[src/rtl/dcache_port_sched_pkg.sv]
`default_nettype none
// ============================================================================
// Module : dcache_port_sched_pkg
// Brief  : Shared types and default sizes for the DCache port scheduler.
// Rev    : 1.0  initial release
// ============================================================================
package dcache_port_sched_pkg;

    localparam int c_CACHE_WIDTHE  = 6;
    localparam int c_CACHE_DEEPTHE = 6;
    localparam int c_ADDR_W        = 12;
    localparam int c_SB_DEPTH      = 4;
    localparam int c_STARVE_LIMIT  = 8;

    typedef enum logic [0:0] {
        SB_RUN   = 1'b0,
        SB_FLUSH = 1'b1
    } sb_state_e;

    typedef struct packed {
        logic [c_ADDR_W-1:0]             addr;
        logic [2**c_CACHE_WIDTHE-1:0]    data;
        logic [2**c_CACHE_WIDTHE-1:0]    mask;
    } sb_entry_t;

endpackage
`default_nettype wire

[src/rtl/dcache_port_sched_sb_fifo.sv]
`default_nettype none
// ============================================================================
// Module : sb_fifo
// Brief  : Circular store buffer with head read and per-entry address match.
// Rev    : 1.0  initial release
// ============================================================================
module sb_fifo #(
    parameter int DEPTH  = 4,
    parameter int ADDR_W = 12,
    parameter int DATA_W = 64
) (
    input  logic                         clk,
    input  logic                         rst,
    input  logic                         i_push,
    input  logic [ADDR_W-1:0]            i_addr,
    input  logic [DATA_W-1:0]            i_data,
    input  logic [DATA_W-1:0]            i_mask,
    input  logic                         i_pop,
    output logic [ADDR_W-1:0]            o_head_addr,
    output logic [DATA_W-1:0]            o_head_data,
    output logic [DATA_W-1:0]            o_head_mask,
    output logic [$clog2(DEPTH+1)-1:0]   o_count,
    output logic                         o_full,
    output logic                         o_empty,
    input  logic [ADDR_W-1:0]            i_match_addr,
    output logic [DEPTH-1:0]             o_match
);
    localparam int c_PW = $clog2(DEPTH);
    localparam int c_CW = $clog2(DEPTH+1);

    logic [ADDR_W-1:0] r_addr [DEPTH];
    logic [DATA_W-1:0] r_data [DEPTH];
    logic [DATA_W-1:0] r_mask [DEPTH];
    logic [c_PW-1:0]   r_wr_ptr;
    logic [c_PW-1:0]   r_rd_ptr;
    logic [c_CW-1:0]   r_count;

    always_ff @(posedge clk) begin
        if (rst) begin
            r_wr_ptr <= '0;
            r_rd_ptr <= '0;
            r_count  <= '0;
        end else begin
            if (i_push) r_wr_ptr <= r_wr_ptr + 1'b1;
            if (i_pop)  r_rd_ptr <= r_rd_ptr + 1'b1;
            case ({i_push, i_pop})
                2'b10:   r_count <= r_count + 1'b1;
                2'b01:   r_count <= r_count - 1'b1;
                default: r_count <= r_count;
            endcase
        end
    end

    always_ff @(posedge clk) begin
        if (i_push) begin
            r_addr[r_wr_ptr] <= i_addr;
            r_data[r_wr_ptr] <= i_data;
            r_mask[r_wr_ptr] <= i_mask;
        end
    end

    assign o_head_addr = r_addr[r_rd_ptr];
    assign o_head_data = r_data[r_rd_ptr];
    assign o_head_mask = r_mask[r_rd_ptr];
    assign o_count     = r_count;
    assign o_full      = (r_count == c_CW'(DEPTH));
    assign o_empty     = (r_count == '0);

    // An entry is live when its distance from the read pointer is below the count.
    for (genvar i = 0; i < DEPTH; i++) begin : g_match
        logic [c_PW-1:0] w_off;
        assign w_off      = c_PW'(i) - r_rd_ptr;
        assign o_match[i] = ({1'b0, w_off} < r_count) && (r_addr[i] == i_match_addr);
    end

endmodule
`default_nettype wire

[src/rtl/dcache_port_sched.sv]
`default_nettype none
// ============================================================================
// Module : dcache_port_sched
// Brief  : Arbitrates the single DCache port between loads and store drain.
// Rev    : 1.0  initial release
// ============================================================================
module dcache_port_sched
    import dcache_port_sched_pkg::*;
#(
    parameter int CACHE_WIDTHE  = c_CACHE_WIDTHE,
    parameter int CACHE_DEEPTHE = c_CACHE_DEEPTHE,
    parameter int ADDR_W        = c_ADDR_W,
    parameter int SB_DEPTH      = c_SB_DEPTH,
    parameter int STARVE_LIMIT  = c_STARVE_LIMIT
) (
    input  logic                          clk,
    input  logic                          rst,
    input  logic                          st_valid,
    output logic                          st_ready,
    input  logic [ADDR_W-1:0]             st_addr,
    input  logic [2**CACHE_WIDTHE-1:0]    st_data,
    input  logic [2**CACHE_WIDTHE-1:0]    st_mask,
    input  logic                          ld_valid,
    input  logic [ADDR_W-1:0]             ld_addr,
    output logic                          ld_grant,
    output logic                          ld_stall,
    input  logic                          flush_req,
    output logic                          flush_done,
    output logic                          dc_en,
    output logic                          dc_wr_en,
    output logic [ADDR_W-1:0]             dc_addr,
    output logic [2**CACHE_WIDTHE-1:0]    dc_wr_data,
    output logic [2**CACHE_WIDTHE-1:0]    dc_wr_mask,
    output logic [$clog2(SB_DEPTH+1)-1:0] sb_count
);
    localparam int c_DW  = 2**CACHE_WIDTHE;
    localparam int c_CW  = $clog2(SB_DEPTH+1);
    localparam int c_SCW = $clog2(STARVE_LIMIT+1);

    if (SB_DEPTH < 2 || (SB_DEPTH & (SB_DEPTH-1)) != 0 || CACHE_DEEPTHE > ADDR_W) begin : g_param_check
        $error("dcache_port_sched: illegal parameter combination");
    end

    sb_state_e        r_state;
    logic [c_SCW-1:0] r_starve;

    logic              w_push;
    logic              w_drain;
    logic              w_load;
    logic              w_conflict;
    logic              w_full;
    logic              w_empty;
    logic [c_CW-1:0]   w_count;
    logic [SB_DEPTH-1:0] w_match;
    logic [ADDR_W-1:0] w_head_addr;
    logic [c_DW-1:0]   w_head_data;
    logic [c_DW-1:0]   w_head_mask;

    sb_fifo #(
        .DEPTH  (SB_DEPTH),
        .ADDR_W (ADDR_W),
        .DATA_W (c_DW)
    ) u_sb_fifo (
        .clk          (clk),
        .rst          (rst),
        .i_push       (w_push),
        .i_addr       (st_addr),
        .i_data       (st_data),
        .i_mask       (st_mask),
        .i_pop        (w_drain),
        .o_head_addr  (w_head_addr),
        .o_head_data  (w_head_data),
        .o_head_mask  (w_head_mask),
        .o_count      (w_count),
        .o_full       (w_full),
        .o_empty      (w_empty),
        .i_match_addr (ld_addr),
        .o_match      (w_match)
    );

    assign st_ready   = !w_full && (r_state == SB_RUN) && !rst;
    assign w_push     = st_valid && st_ready;
    // A store accepted this cycle is not yet in the buffer but still blocks a same-address load.
    assign w_conflict = (|w_match) || (w_push && (st_addr == ld_addr));

    always_comb begin
        w_drain = 1'b0;
        w_load  = 1'b0;
        if (!rst) begin
            if (!w_empty && (r_state == SB_FLUSH || r_starve == c_SCW'(STARVE_LIMIT)))
                w_drain = 1'b1;
            else if (ld_valid && !w_conflict)
                w_load = 1'b1;
            else if (!w_empty)
                w_drain = 1'b1;
        end
    end

    assign ld_grant   = w_load;
    assign ld_stall   = ld_valid && !w_load;
    assign dc_en      = w_load || w_drain;
    assign dc_wr_en   = w_drain;
    assign dc_addr    = w_drain ? w_head_addr : ld_addr;
    assign dc_wr_data = w_drain ? w_head_data : '0;
    assign dc_wr_mask = w_drain ? w_head_mask : '0;
    assign flush_done = !rst && (r_state == SB_FLUSH) && w_empty;
    assign sb_count   = w_count;

    always_ff @(posedge clk) begin
        if (rst) begin
            r_state  <= SB_RUN;
            r_starve <= '0;
        end else begin
            case (r_state)
                SB_RUN:   if (flush_req) r_state <= SB_FLUSH;
                SB_FLUSH: if (w_empty)   r_state <= SB_RUN;
                default:  r_state <= SB_RUN;
            endcase
            if (w_drain || w_empty)
                r_starve <= '0;
            else if (w_load && r_starve != c_SCW'(STARVE_LIMIT))
                r_starve <= r_starve + 1'b1;
        end
    end

endmodule
`default_nettype wire
[config.mk]
export PLATFORM = ihp-sg13g2
export DESIGN_NAME = dcache_port_sched
export DESIGN_NICKNAME = d
export VERILOG_FILES = /design/src/rtl/dcache_port_sched_pkg.sv /design/src/rtl/dcache_port_sched_sb_fifo.sv /design/src/rtl/dcache_port_sched.sv
export SDC_FILE = /design/constraint.sdc
export NUM_CORES = 1
export LEC_CHECK = 0
export ABC_AREA = 1
export BUFFER_PORTS_ARGS = -buffer_cell sg13g2_buf_2
export CORE_MARGIN = 20
export CORE_UTILIZATION = 56
export CTS_CLUSTER_DIAMETER = 200
export DETAILED_ROUTE_END_ITERATION = 8
export GPL_TIMING_DRIVEN = 0
export PLACE_DENSITY = 0.88
export REMOVE_ABC_BUFFERS = 1
export SLEW_MARGIN = 25
export SYNTH_ARGS = -nofsm -noshare
export SYNTH_HDL_FRONTEND = slang
export SYNTH_SLANG_ARGS = --single-unit
[constraint.sdc]
create_clock -name clk -period 1.85 [get_ports clk]
set_input_delay 0.2775 -clock clk [delete_from_list [all_inputs] [get_ports clk]]
set_output_delay 0.2775 -clock clk [all_outputs]
set_load 0.03 [all_outputs]
==> results of run 1 <==
[synth_stat cells]
| library cell | n |
|---|---|
| a21oi_1 | 433 |
| a22oi_1 | 14 |
| and2_1 | 1 |
| and3_1 | 1 |
| buf_1 | 121 |
| buf_2 | 88 |
| buf_4 | 25 |
| buf_8 | 11 |
| dfrbpq_1 | 574 |
| inv_1 | 295 |
| inv_2 | 2 |
| inv_4 | 1 |
| mux2_1 | 133 |
| nand2_1 | 503 |
| nand2_2 | 5 |
| nand2b_1 | 5 |
| nand3_1 | 9 |
| nand3b_1 | 1 |
| nand4_1 | 1 |
| nor2_1 | 311 |
| nor2_2 | 2 |
| nor2b_2 | 1 |
| nor3_1 | 9 |
| o21ai_1 | 563 |
| tiehi | 1 |
| xnor2_1 | 11 |
| xor2_1 | 45 |
[worst max-delay path, delay by kind of cell (launching register included)]
family	cells	cell delay, ns
AND/OR/NAND/NOR	10	0.84
flip-flops	1	0.26
buffers and inverters	8	0.74
[sequential cells by signal, summed over array words and instances (netlist names), named ones only]
signal / flops
u_sb_fifo.r_addr: 48
u_sb_fifo.o_count: 3
u_sb_fifo.r_rd_ptr: 2
r_starve: 4
u_sb_fifo.r_wr_ptr: 2
u_sb_fifo.r_mask: 256
r_state: 1
u_sb_fifo.r_data: 256
[logic make-up (layout without fill, tap and decap cells)]
kind of cell    count (synthesis)  after routing  share of synthesized area (%)
compound gates               1010           1010                           18.1
simple gates                  849            849                           12.3
flops                         574            574                           55.4
buf+inv                       543           1118                           7.75
mux                           133            133                           4.76
xor+xnor                       56             56                           1.60
other cells                     1            574                         0.0143
[timing repair]
item | 4_1_cts | 5_1_grt
setup endpoints to repair | 597 | 645
cloned | 0 | 0
hold buffers | 0 | 0
pin swaps | 24 | 59
setup buffers | 57 | 42
resized for setup | 640 | 341
[per-stage QoR]
step / hold slack, ns / utilization, % / total power [W]
CTS: 0.0791 / 75.0 / 0.0417
floorplan: 0.268 / - / 0.0274
global route: 0.0822 / 77.1 / 0.0445
global placement: 0.277 / 62.5 / 0.0297
finish: 0.135 / 77.1 / 0.0433
detailed placement: 0.281 / 65.4 / 0.0288
[how the worst min path moves through the flow]
stage                                                    to  cells after the start
after floorplan            u_sb_fifo.r_data[2][0]$_DFFE_PP_                      2
after global placement    u_sb_fifo.r_mask[0][35]$_DFFE_PP_                      2
after detailed placement  u_sb_fifo.r_mask[2][28]$_DFFE_PP_                      2
after CTS                 u_sb_fifo.o_count[1]$_SDFFE_PP0P_                      2
after global routing       u_sb_fifo.r_addr[3][4]$_DFFE_PP_                      3
final                      u_sb_fifo.r_addr[3][4]$_DFFE_PP_                      3
[metal layers]
metal   GRT usage (%)  up-vias  routed length, um
Metal1              -    12600                  -
Metal2           39.7    13300              74000
Metal3           20.7     2389              55500
Metal4           1.90       52              19500
Metal5              0        -                442
[final cells by class]
class / instances / area, um2
multi-input combinational: 2048 / 19300
fill: 3061 / 20300
clock inverter: 1 / 7.26
timing repair buffer: 722 / 10700
clock buffer: 97 / 4400
sequential: 574 / 28100
tie: 574 / 4170
inverter: 298 / 1670
[power by group through the flow]
stage	Combinational, W	Clock (W)	Sequential [W]
2_1_floorplan	0.00517	0	0.0223
4_1_cts	0.00792	0.0115	0.0224
3_5_place_dp	0.00634	0	0.0224
6_report	0.00914	0.0117	0.0226
3_3_place_gp	0.00704	0	0.0226
5_1_grt	0.00978	0.0120	0.0227
==> flow_summary.ini, run 1 <==
[status]
status = finished with violations
failed_checks = fanout limit, setup timing

[logic_synthesis]
seq_area_frac_synth_pct = 55.4
yosys_warnings = 1
syn_avg_cell_area_um2 = 16.0
synth.distinct_cells = 27
postSynthCellCount = 3166
synth_top_area_share_pct = 55.4
syn_area_um2 = 50700
synth-seq-cells = 574
ys_top_cells_by_area = dfrbpq_1, o21ai_1, a21oi_1
synth_top_area_cell = dfrbpq_1

[critical_path]
critPathRequiredTime_ns = 1.57
critical_path.max_fanout = 6
timing.critical_path.cells = buf_2 -> nand2_2 -> nand2_1 -> nor2_2 -> nor3_2 -> nand2_1 -> nand2_2 -> nor2_2 -> nand3_1 -> nand2_2 -> buf_8 -> buf_2 -> buf_8 -> buf_16 -> buf_16 -> buf_4 -> nor2_2 -> buf_8
crit_path_top_delay_cell = dfrbpq_2
r2r-start = u_sb_fifo.o_count[1]$_SDFFE_PP0P_
crit_end = dc_wr_data[57]
cp-end-kind = primary output
rrSetupSlack_ns = -0.36
cp.arrival_ns = 2.21
cpPeakStageDelay_ns = 0.26
critPathLaunch = u_sb_fifo.o_count[1]$_SDFFE_PP0P_
r2r_cells = 20
reg2reg_to = u_sb_fifo.o_count[2]$_SDFFE_PP0P_
worstSetupStartpointType = flop
crit_type = reg2out

[cells_and_area]
area_growth_pct = 34.7
num_antenna_cells = 0
post-route-cell-area_um2 = 68300
layout-drive-gt1-share_pct = 20.4
final_cell_mix = tiehi, dfrbpq_1, o21ai_1
layout_commonest_cell = tiehi
final_cell_count_no_fill = 4314
nets = 4464

[hold_path]
hold_path.class = in2reg
hold_start = st_addr[4]

[pwr]
peakVddDrop_mv = 10.4
clockPowerShare_pct = 26.9
p_seq_share_pct = 52.0
comb_power_share_pct = 21.1
switchingPower_w = 0.0105
p_per_area_nw_per_um2 = 634
internal_power_w = 0.0328
power_leakage_nw = 1970
p_sw_share_pct = 24.2

[global_route]
grt_util_all_layers_pct = 15.0
grt_max_degree = 17
grt-ovfl-total = 0
antenna_found_initial = 1
grt_first_pass_wirelength_mm = 203
grt_pass1_vias = 26100

[clock_tree]
htree_levels = 4
cts.clk_slew.worst_paths_ns = 0.03
clock_sinks = 574
cts_root_buf = buf_16
cts_made_buffers = 89
clk_latency_ns = 0.34
cts_tree = done
cts.path.max_buffers = 3

[floorplanning]
tap_cells = 0
fp.dieArea_um2 = 116000
rows = 78
ioPinCount = 306
core_area_um2 = 88600
die_x_um = 341
die_h_um = 341
initial_core_util_pct = 57.3

[placed_design]
place_ws_ns = -1.22
placed_cell_area_um2 = 57900
dp.cells = 4151
gp_congestion = 0.548
portBuffers = 305
hpwl_mm = 88.9

[timing]
fin_crit_ns = 2.49
hold_violations = 0
rsz0062_at_grt = true
finalSetupViolations = 257
fmax_mhz = 402
setup_slack_ns = -0.636
drv_fanout = 1
skew_ns = 0.0106
tns_ns = -76.99
min_period_over_period_pct = 134
slew_headroom_pct = 86.9
tightest_slew_ns = 0.328
finalMaxSlewViolations = 0

[detailed_routing]
via_per_inst = 6.57
drt-wirelength-per-cell_um = 34.6
route.detailed.drc = 0
dr.pass1.iters = 5
drt-total-wl_mm = 149
drtAntennaViolNets = 0
vias = 28300
drt_iter0_markers = 2615

[job]
drv_cap = 0
No activity file was read; power rests on OpenSTA's default activity.
==> inputs of run 2 (changes only) <==
ABC_AREA = default   (was 1)
==> run 2 against run 1 <==
- the run still ends with fanout limit, setup timing unresolved
- sequential share of layout area grew 2.8 points
- utilization shrank 2.6 points
- setup slack better by 0.013 ns
- synthesized cell count is 45% lower
- maximum frequency increased by 0.52%
- sequential power shrank 6%
- die area is 3.0% lower
- critical path depth down 5
- synthesized area shrank 3.4%
- first-iteration DRC count decreased by 57%
- routed wire length decreased by 26%
- power is 12% lower
- highest routed layer unchanged
==> flow_summary.ini, run 2 <==
[status]
status = finished with violations
failed_checks = fanout limit, setup timing

[logic_synthesis]
synth_top_flop_cell = dfrbpq_1
postSynthCellCount = 1749
yosys_warnings = 1
ys_top_cells_by_area = dfrbpq_1, mux2_1, mux4_1
yosysMostFrequentCell = dfrbpq_1
seq_area_frac_synth_pct = 57.4
synth.distinct_cells = 36
syn_area_um2 = 49000
syn_avg_cell_area_um2 = 28.0
synth_top_area_cell = dfrbpq_1
synth-seq-cells = 574
synth_top_area_share_pct = 57.4
yosys-top-cells-count = dfrbpq_1, mux2_1, mux4_1, nor2b_1, xnor2_1

[clock_tree]
cts.clk_slew.worst_paths_ns = 0.02
cts.path.max_buffers = 3
clk_latency_ns = 0.34
cts_made_buffers = 89
clock_sinks = 574
cts_root_buf = buf_16
holdBufCountCts = 0
cts_tree = done
htree_levels = 4

[floorplanning]
initial_core_util_pct = 57.0
die_h_um = 336
rows = 77
core_area_um2 = 85900
tap_cells = 0
fp.dieArea_um2 = 113000
ioPinCount = 306
die_x_um = 336

[hold_path]
hold_start = flush_req
hold_path.class = in2reg

[timing]
skew_ns = 0.0162
drv_fanout = 1
hold_violations = 0
finalMaxSlewViolations = 0
finalSetupViolations = 150
slew_headroom_pct = 82.4
tightest_slew_ns = 0.441
fmax_mhz = 404
fin_crit_ns = 2.47
setup_slack_ns = -0.623
rsz0062_at_grt = true
min_period_over_period_pct = 134

[pwr]
peakVddDrop_mv = 8.42
finalPower_w = 0.0381
p_per_area_nw_per_um2 = 594
power_leakage_nw = 2020

[detailed_routing]
drt-wirelength-per-cell_um = 39.6
via_per_inst = 6.35
dr.pass1.iters = 5
drtAntennaViolNets = 0
drt_iter0_markers = 1136
vias = 17800
route.detailed.drc = 0
drt-total-wl_mm = 111

[critical_path]
critPathMostFrequentCell = buf_16
crit_path_top_delay_cell = dfrbpq_2
worstSetupStartpointType = flop
critPathRequiredTime_ns = 1.57
timing.critical_path.cells = buf_8 -> buf_1 -> nand2_1 -> nor2_1 -> o21ai_1 -> nand4_1 -> o21ai_1 -> buf_2 -> buf_16 -> buf_16 -> buf_16 -> mux2_1 -> buf_8
crit_buf_inv = 7
cp.arrival_ns = 2.20
cp-end-kind = primary output
critPathLaunch = u_sb_fifo.o_count[1]$_SDFFE_PP0P_
cpPeakStageDelay_ns = 0.22
r2r-start = u_sb_fifo.o_count[1]$_SDFFE_PP0P_
critical_path.max_fanout = 8
crit_type = reg2out
cpLargestDelayFamily = buffers and inverters

[cells_and_area]
largestRegisters = u_sb_fifo.r_data x256, u_sb_fifo.r_mask x256, u_sb_fifo.r_addr x48
post-route-cell-area_um2 = 64000
layout_commonest_cell = tiehi
final_cell_count_no_fill = 2807
num_antenna_cells = 0
area_growth_pct = 30.8
nets = 2957
layout-drive-gt1-share_pct = 25.0
final_cell_mix = tiehi, mux2_1, dfrbpq_1

[placed_design]
hpwl_mm = 73.5
dp.cells = 2664
place_ws_ns = -1.06
placed_cell_area_um2 = 55400
portBuffers = 305
gp_congestion = 0.540

[global_route]
grt-ovfl-total = 0
grt_util_all_layers_pct = 12.0
grt_first_pass_wirelength_mm = 154
grt_pass1_vias = 18900
antenna_found_initial = 0
grt_max_degree = 17

[job]
drv_cap = 0
run 2: cell count changes after synthesis, sizes merged, moves of 47 or more:
cell / delta
mux2: +440
o21ai: -553
xnor2: +47
nor2: -291
mux4: +140
buf: -93
nand2: -501
nor2b: +130
inv: -289
a21oi: -426
run 2: cell type report:
class	count	area (um2)
Timing Repair Buffer	539	7890
Tie cell	574	4170
Sequential cell	574	28100
Clock buffer	97	4400
Inverter	9	63.5
Clock inverter	1	7.26
Multi-Input combinational cell	1013	19400
Fill cell	2914	21900
run 2: logic make-up after synthesis:
logic type | synth area share, %
mux | 32.1
xor+xnor | 1.96
buf+inv | 4.02
simple gates | 4.12
other cells | 0.0148
compound gates | 0.367
flops | 57.4
run 2: worst min-delay path, delay by kind of cell:
family,cells,cell delay [ns]
buffers and inverters,1,0.06
AND/OR/NAND/NOR,2,0.11
run 2: path summary, 6_finish.rpt:
kind                                       end  slack (ns)  cells after the start
max                                 dc_addr[1]       -0.62                     13
max reg2reg  u_sb_fifo.o_count[0]$_SDFFE_PP0P_       -0.13                     15
min                         r_state$_SDFF_PP0_        0.15                      3
min reg2reg  u_sb_fifo.r_mask[2][14]$_DFFE_PP_        0.31                      1
run 2: timing repair:
action | 4_1_cts | 5_1_grt
gates cloned | 0 | 0
setup buffers | 29 | 18
endpoints found under the setup margin | 577 | 556
resized for setup | 421 | 240
pin swaps | 17 | 11
run 2: routing by layer:
metal   wire, um  GRT usage, %  vias to the layer above  part of all wire (%)
Metal5        51             0                        -                 0.046
Metal4      4820         0.438                        9                   4.3
Metal1         -             -                     8515                     -
Metal3     45800          18.4                      595                    41
Metal2     60700          30.3                     8718                    55
run 2: per-stage QoR:
step / util [%] / hold WS, ns / setup TNS (ns)
6_report: 74.5 / 0.149 / -72.10
5_1_grt: 74.5 / 0.0485 / -102.55
4_1_cts: 72.4 / 0.102 / -59.59
3_5_place_dp: 64.4 / 0.309 / -342.91
3_3_place_gp: 62.8 / 0.301 / -4663.79
2_1_floorplan: - / 0.278 / -2319.08
run 2: report_power, final:
group	total (W)	switching, W	internal [W]
sequential	0.0212	0.00101	0.0202
clock	0.0115	0.00387	0.00761
combinational	0.00539	0.00185	0.00355
total	0.0381	0.00672	0.0313
==> inputs of run 3 (changes only) <==
PLACE_DENSITY = 0.87   (was 0.88)
==> run 3 against run 2 <==
- the flow still finishes with violations (fanout limit, setup timing)
- global-route usage up 0.13 points
- sequential share of layout area rose by 0.22 points
- power fell by 0.60%
- largest cell class unchanged
- critical path depth increased by 3
- design area shrank 0.47%
- hold slack improved by 0.015 ns
- register-to-register slack got worse by 0.41 ns
- count of clock-buffer cells in the layout stayed put
- critical path type unchanged
- flip-flop and latch count unchanged
- via count increased by 0.64%
- routed wire length decreased by 1.8%
- utilization is 0.35 points lower
==> flow_summary.ini, run 3 (same netlist as run 2, synthesis figures left out) <==
[clock_tree]
cts.clk_slew.worst_paths_ns = 0.02
clk_latency_ns = 0.34
cts_root_buf = buf_16
holdBufCountCts = 0
clock_sinks = 574
cts_made_buffers = 89
cts_tree = done
htree_levels = 4
cts.path.max_buffers = 3

[critical_path]
critPathLaunch = u_sb_fifo.r_rd_ptr[0]$_SDFFE_PP0P_
crit_type = reg2out
critPathRequiredTime_ns = 1.57
cp.arrival_ns = 2.43
cp-end-kind = primary output
worstSetupStartpointType = flop
r2r_cells = 18
r2r-start = u_sb_fifo.r_rd_ptr[0]$_SDFFE_PP0P_
critical_path.max_fanout = 8

[cells_and_area]
area_growth_pct = 30.1
nets = 3018
final_cell_mix = tiehi, mux2_1, dfrbpq_1
largestRegisters = u_sb_fifo.r_data x256, u_sb_fifo.r_mask x256, u_sb_fifo.r_addr x48
layout-drive-gt1-share_pct = 23.3
layout_commonest_cell = tiehi
final_cell_count_no_fill = 2868
num_antenna_cells = 0

[timing]
hold_violations = 0
drv_fanout = 1
holdWs_ns = 0.165
finalSetupViolations = 154
setup_slack_ns = -0.855
tightest_slew_ns = 0.451
slew_headroom_pct = 82.0
rsz0062_at_grt = true
finalMaxSlewViolations = 0
min_period_over_period_pct = 146
fmax_mhz = 370
skew_ns = 0.0187
fin_crit_ns = 2.70

[hold_path]
hold_path.class = in2reg
holdPathStages = 2
hold_start = st_data[22]

[global_route]
grt_pass1_vias = 19100
grt_util_all_layers_pct = 12.1
grt_max_degree = 17
grt_first_pass_wirelength_mm = 156
antenna_found_initial = 0
grt-ovfl-total = 0

[placed_design]
gp_congestion = 0.541
hpwl_mm = 74.4
dp.cells = 2668
portBuffers = 305

[status]
failed_checks = fanout limit, setup timing
status = finished with violations

[floorplanning]
initial_core_util_pct = 57.0
rows = 77
fp.dieArea_um2 = 113000
die_x_um = 336
tap_cells = 0
ioPinCount = 306
die_h_um = 336
core_area_um2 = 85900

[detailed_routing]
drt-total-wl_mm = 109
via_per_inst = 6.26
route.detailed.drc = 0
dr.pass1.iters = 5
drt_iter0_markers = 1190
drt-wirelength-per-cell_um = 38.1
vias = 18000
drtAntennaViolNets = 0

[pwr]
peakVddDrop_mv = 6.56
p_per_area_nw_per_um2 = 593
power_leakage_nw = 2020

[job]
drv_cap = 0
[run 3: changes by cell type in the layout (fill, tap and decap cells not counted), sizes merged]
cell | previous run | this run
buf | 636 | 697
[run 3: path summary, 6_finish.rpt]
check                                 endpoint  slack, ns
min reg2reg  u_sb_fifo.r_data[0][51]$_DFFE_PP_       0.32
max reg2reg  u_sb_fifo.o_count[1]$_SDFFE_PP0P_      -0.54
max                             dc_wr_data[58]      -0.85
min          u_sb_fifo.r_data[3][22]$_DFFE_PP_       0.16
[run 3: critical path, cell delays in order, from the launching register on]
cell and delay [ns]:
dfrbpq_2 0.20, buf_4 0.11, and3_1 0.11, nor3_2 0.12
nor4_2 0.08, a221oi_1 0.25, nand4_1 0.23, buf_1 0.12
o21ai_1 0.18, buf_8 0.14, buf_16 0.08, buf_16 0.07
buf_16 0.07, buf_8 0.07, buf_8 0.06, nor2b_1 0.06
buf_2 0.12
[run 3: final cells by class]
class	instances	area, um2
sequential	574	28100
fill	2936	22200
multi-input combinational	1013	19200
timing repair buffer	600	7720
clock buffer	97	4400
tie	574	4170
inverter	9	52.6
clock inverter	1	7.26
[run 3: power by group]
group          switching (W)  internal [W]
Clock                0.00383       0.00761
Combinational        0.00180       0.00340
Sequential          0.000994        0.0202
[run 3: repair_timing]
| item | in CTS | in global routing |
|---|---|---|
| hold endpoints to repair | 0 | 0 |
| setup endpoints to repair | 574 | 563 |
| pin swaps | 21 | 20 |
| gates resized for setup | 449 | 104 |
| setup buffers | 95 | 48 |
[run 3: metal layers]
metal   up-vias  GRT usage, %  routed length (um)
Metal1     8640             -                   -
Metal2     8708          30.7               59000
Metal3      598          18.5               45800
Metal4        5         0.430                4510
Metal5        -             0                  39
[run 3: through the flow]
step	setup TNS, ns	area (um2)	setup WS, ns	total power, W	util, %
after global routing	-138.48	63700	-0.989	0.0387	74.2
after detailed placement	-346.16	55400	-1.18	0.0256	64.5
after CTS	-60.71	63000	-0.503	0.0375	73.3
after floorplan	-2319.08	51200	-3.81	0.0254	-
after global placement	-4700.40	54000	-8.26	0.0271	62.8
final	-114.30	63700	-0.855	0.0378	74.2
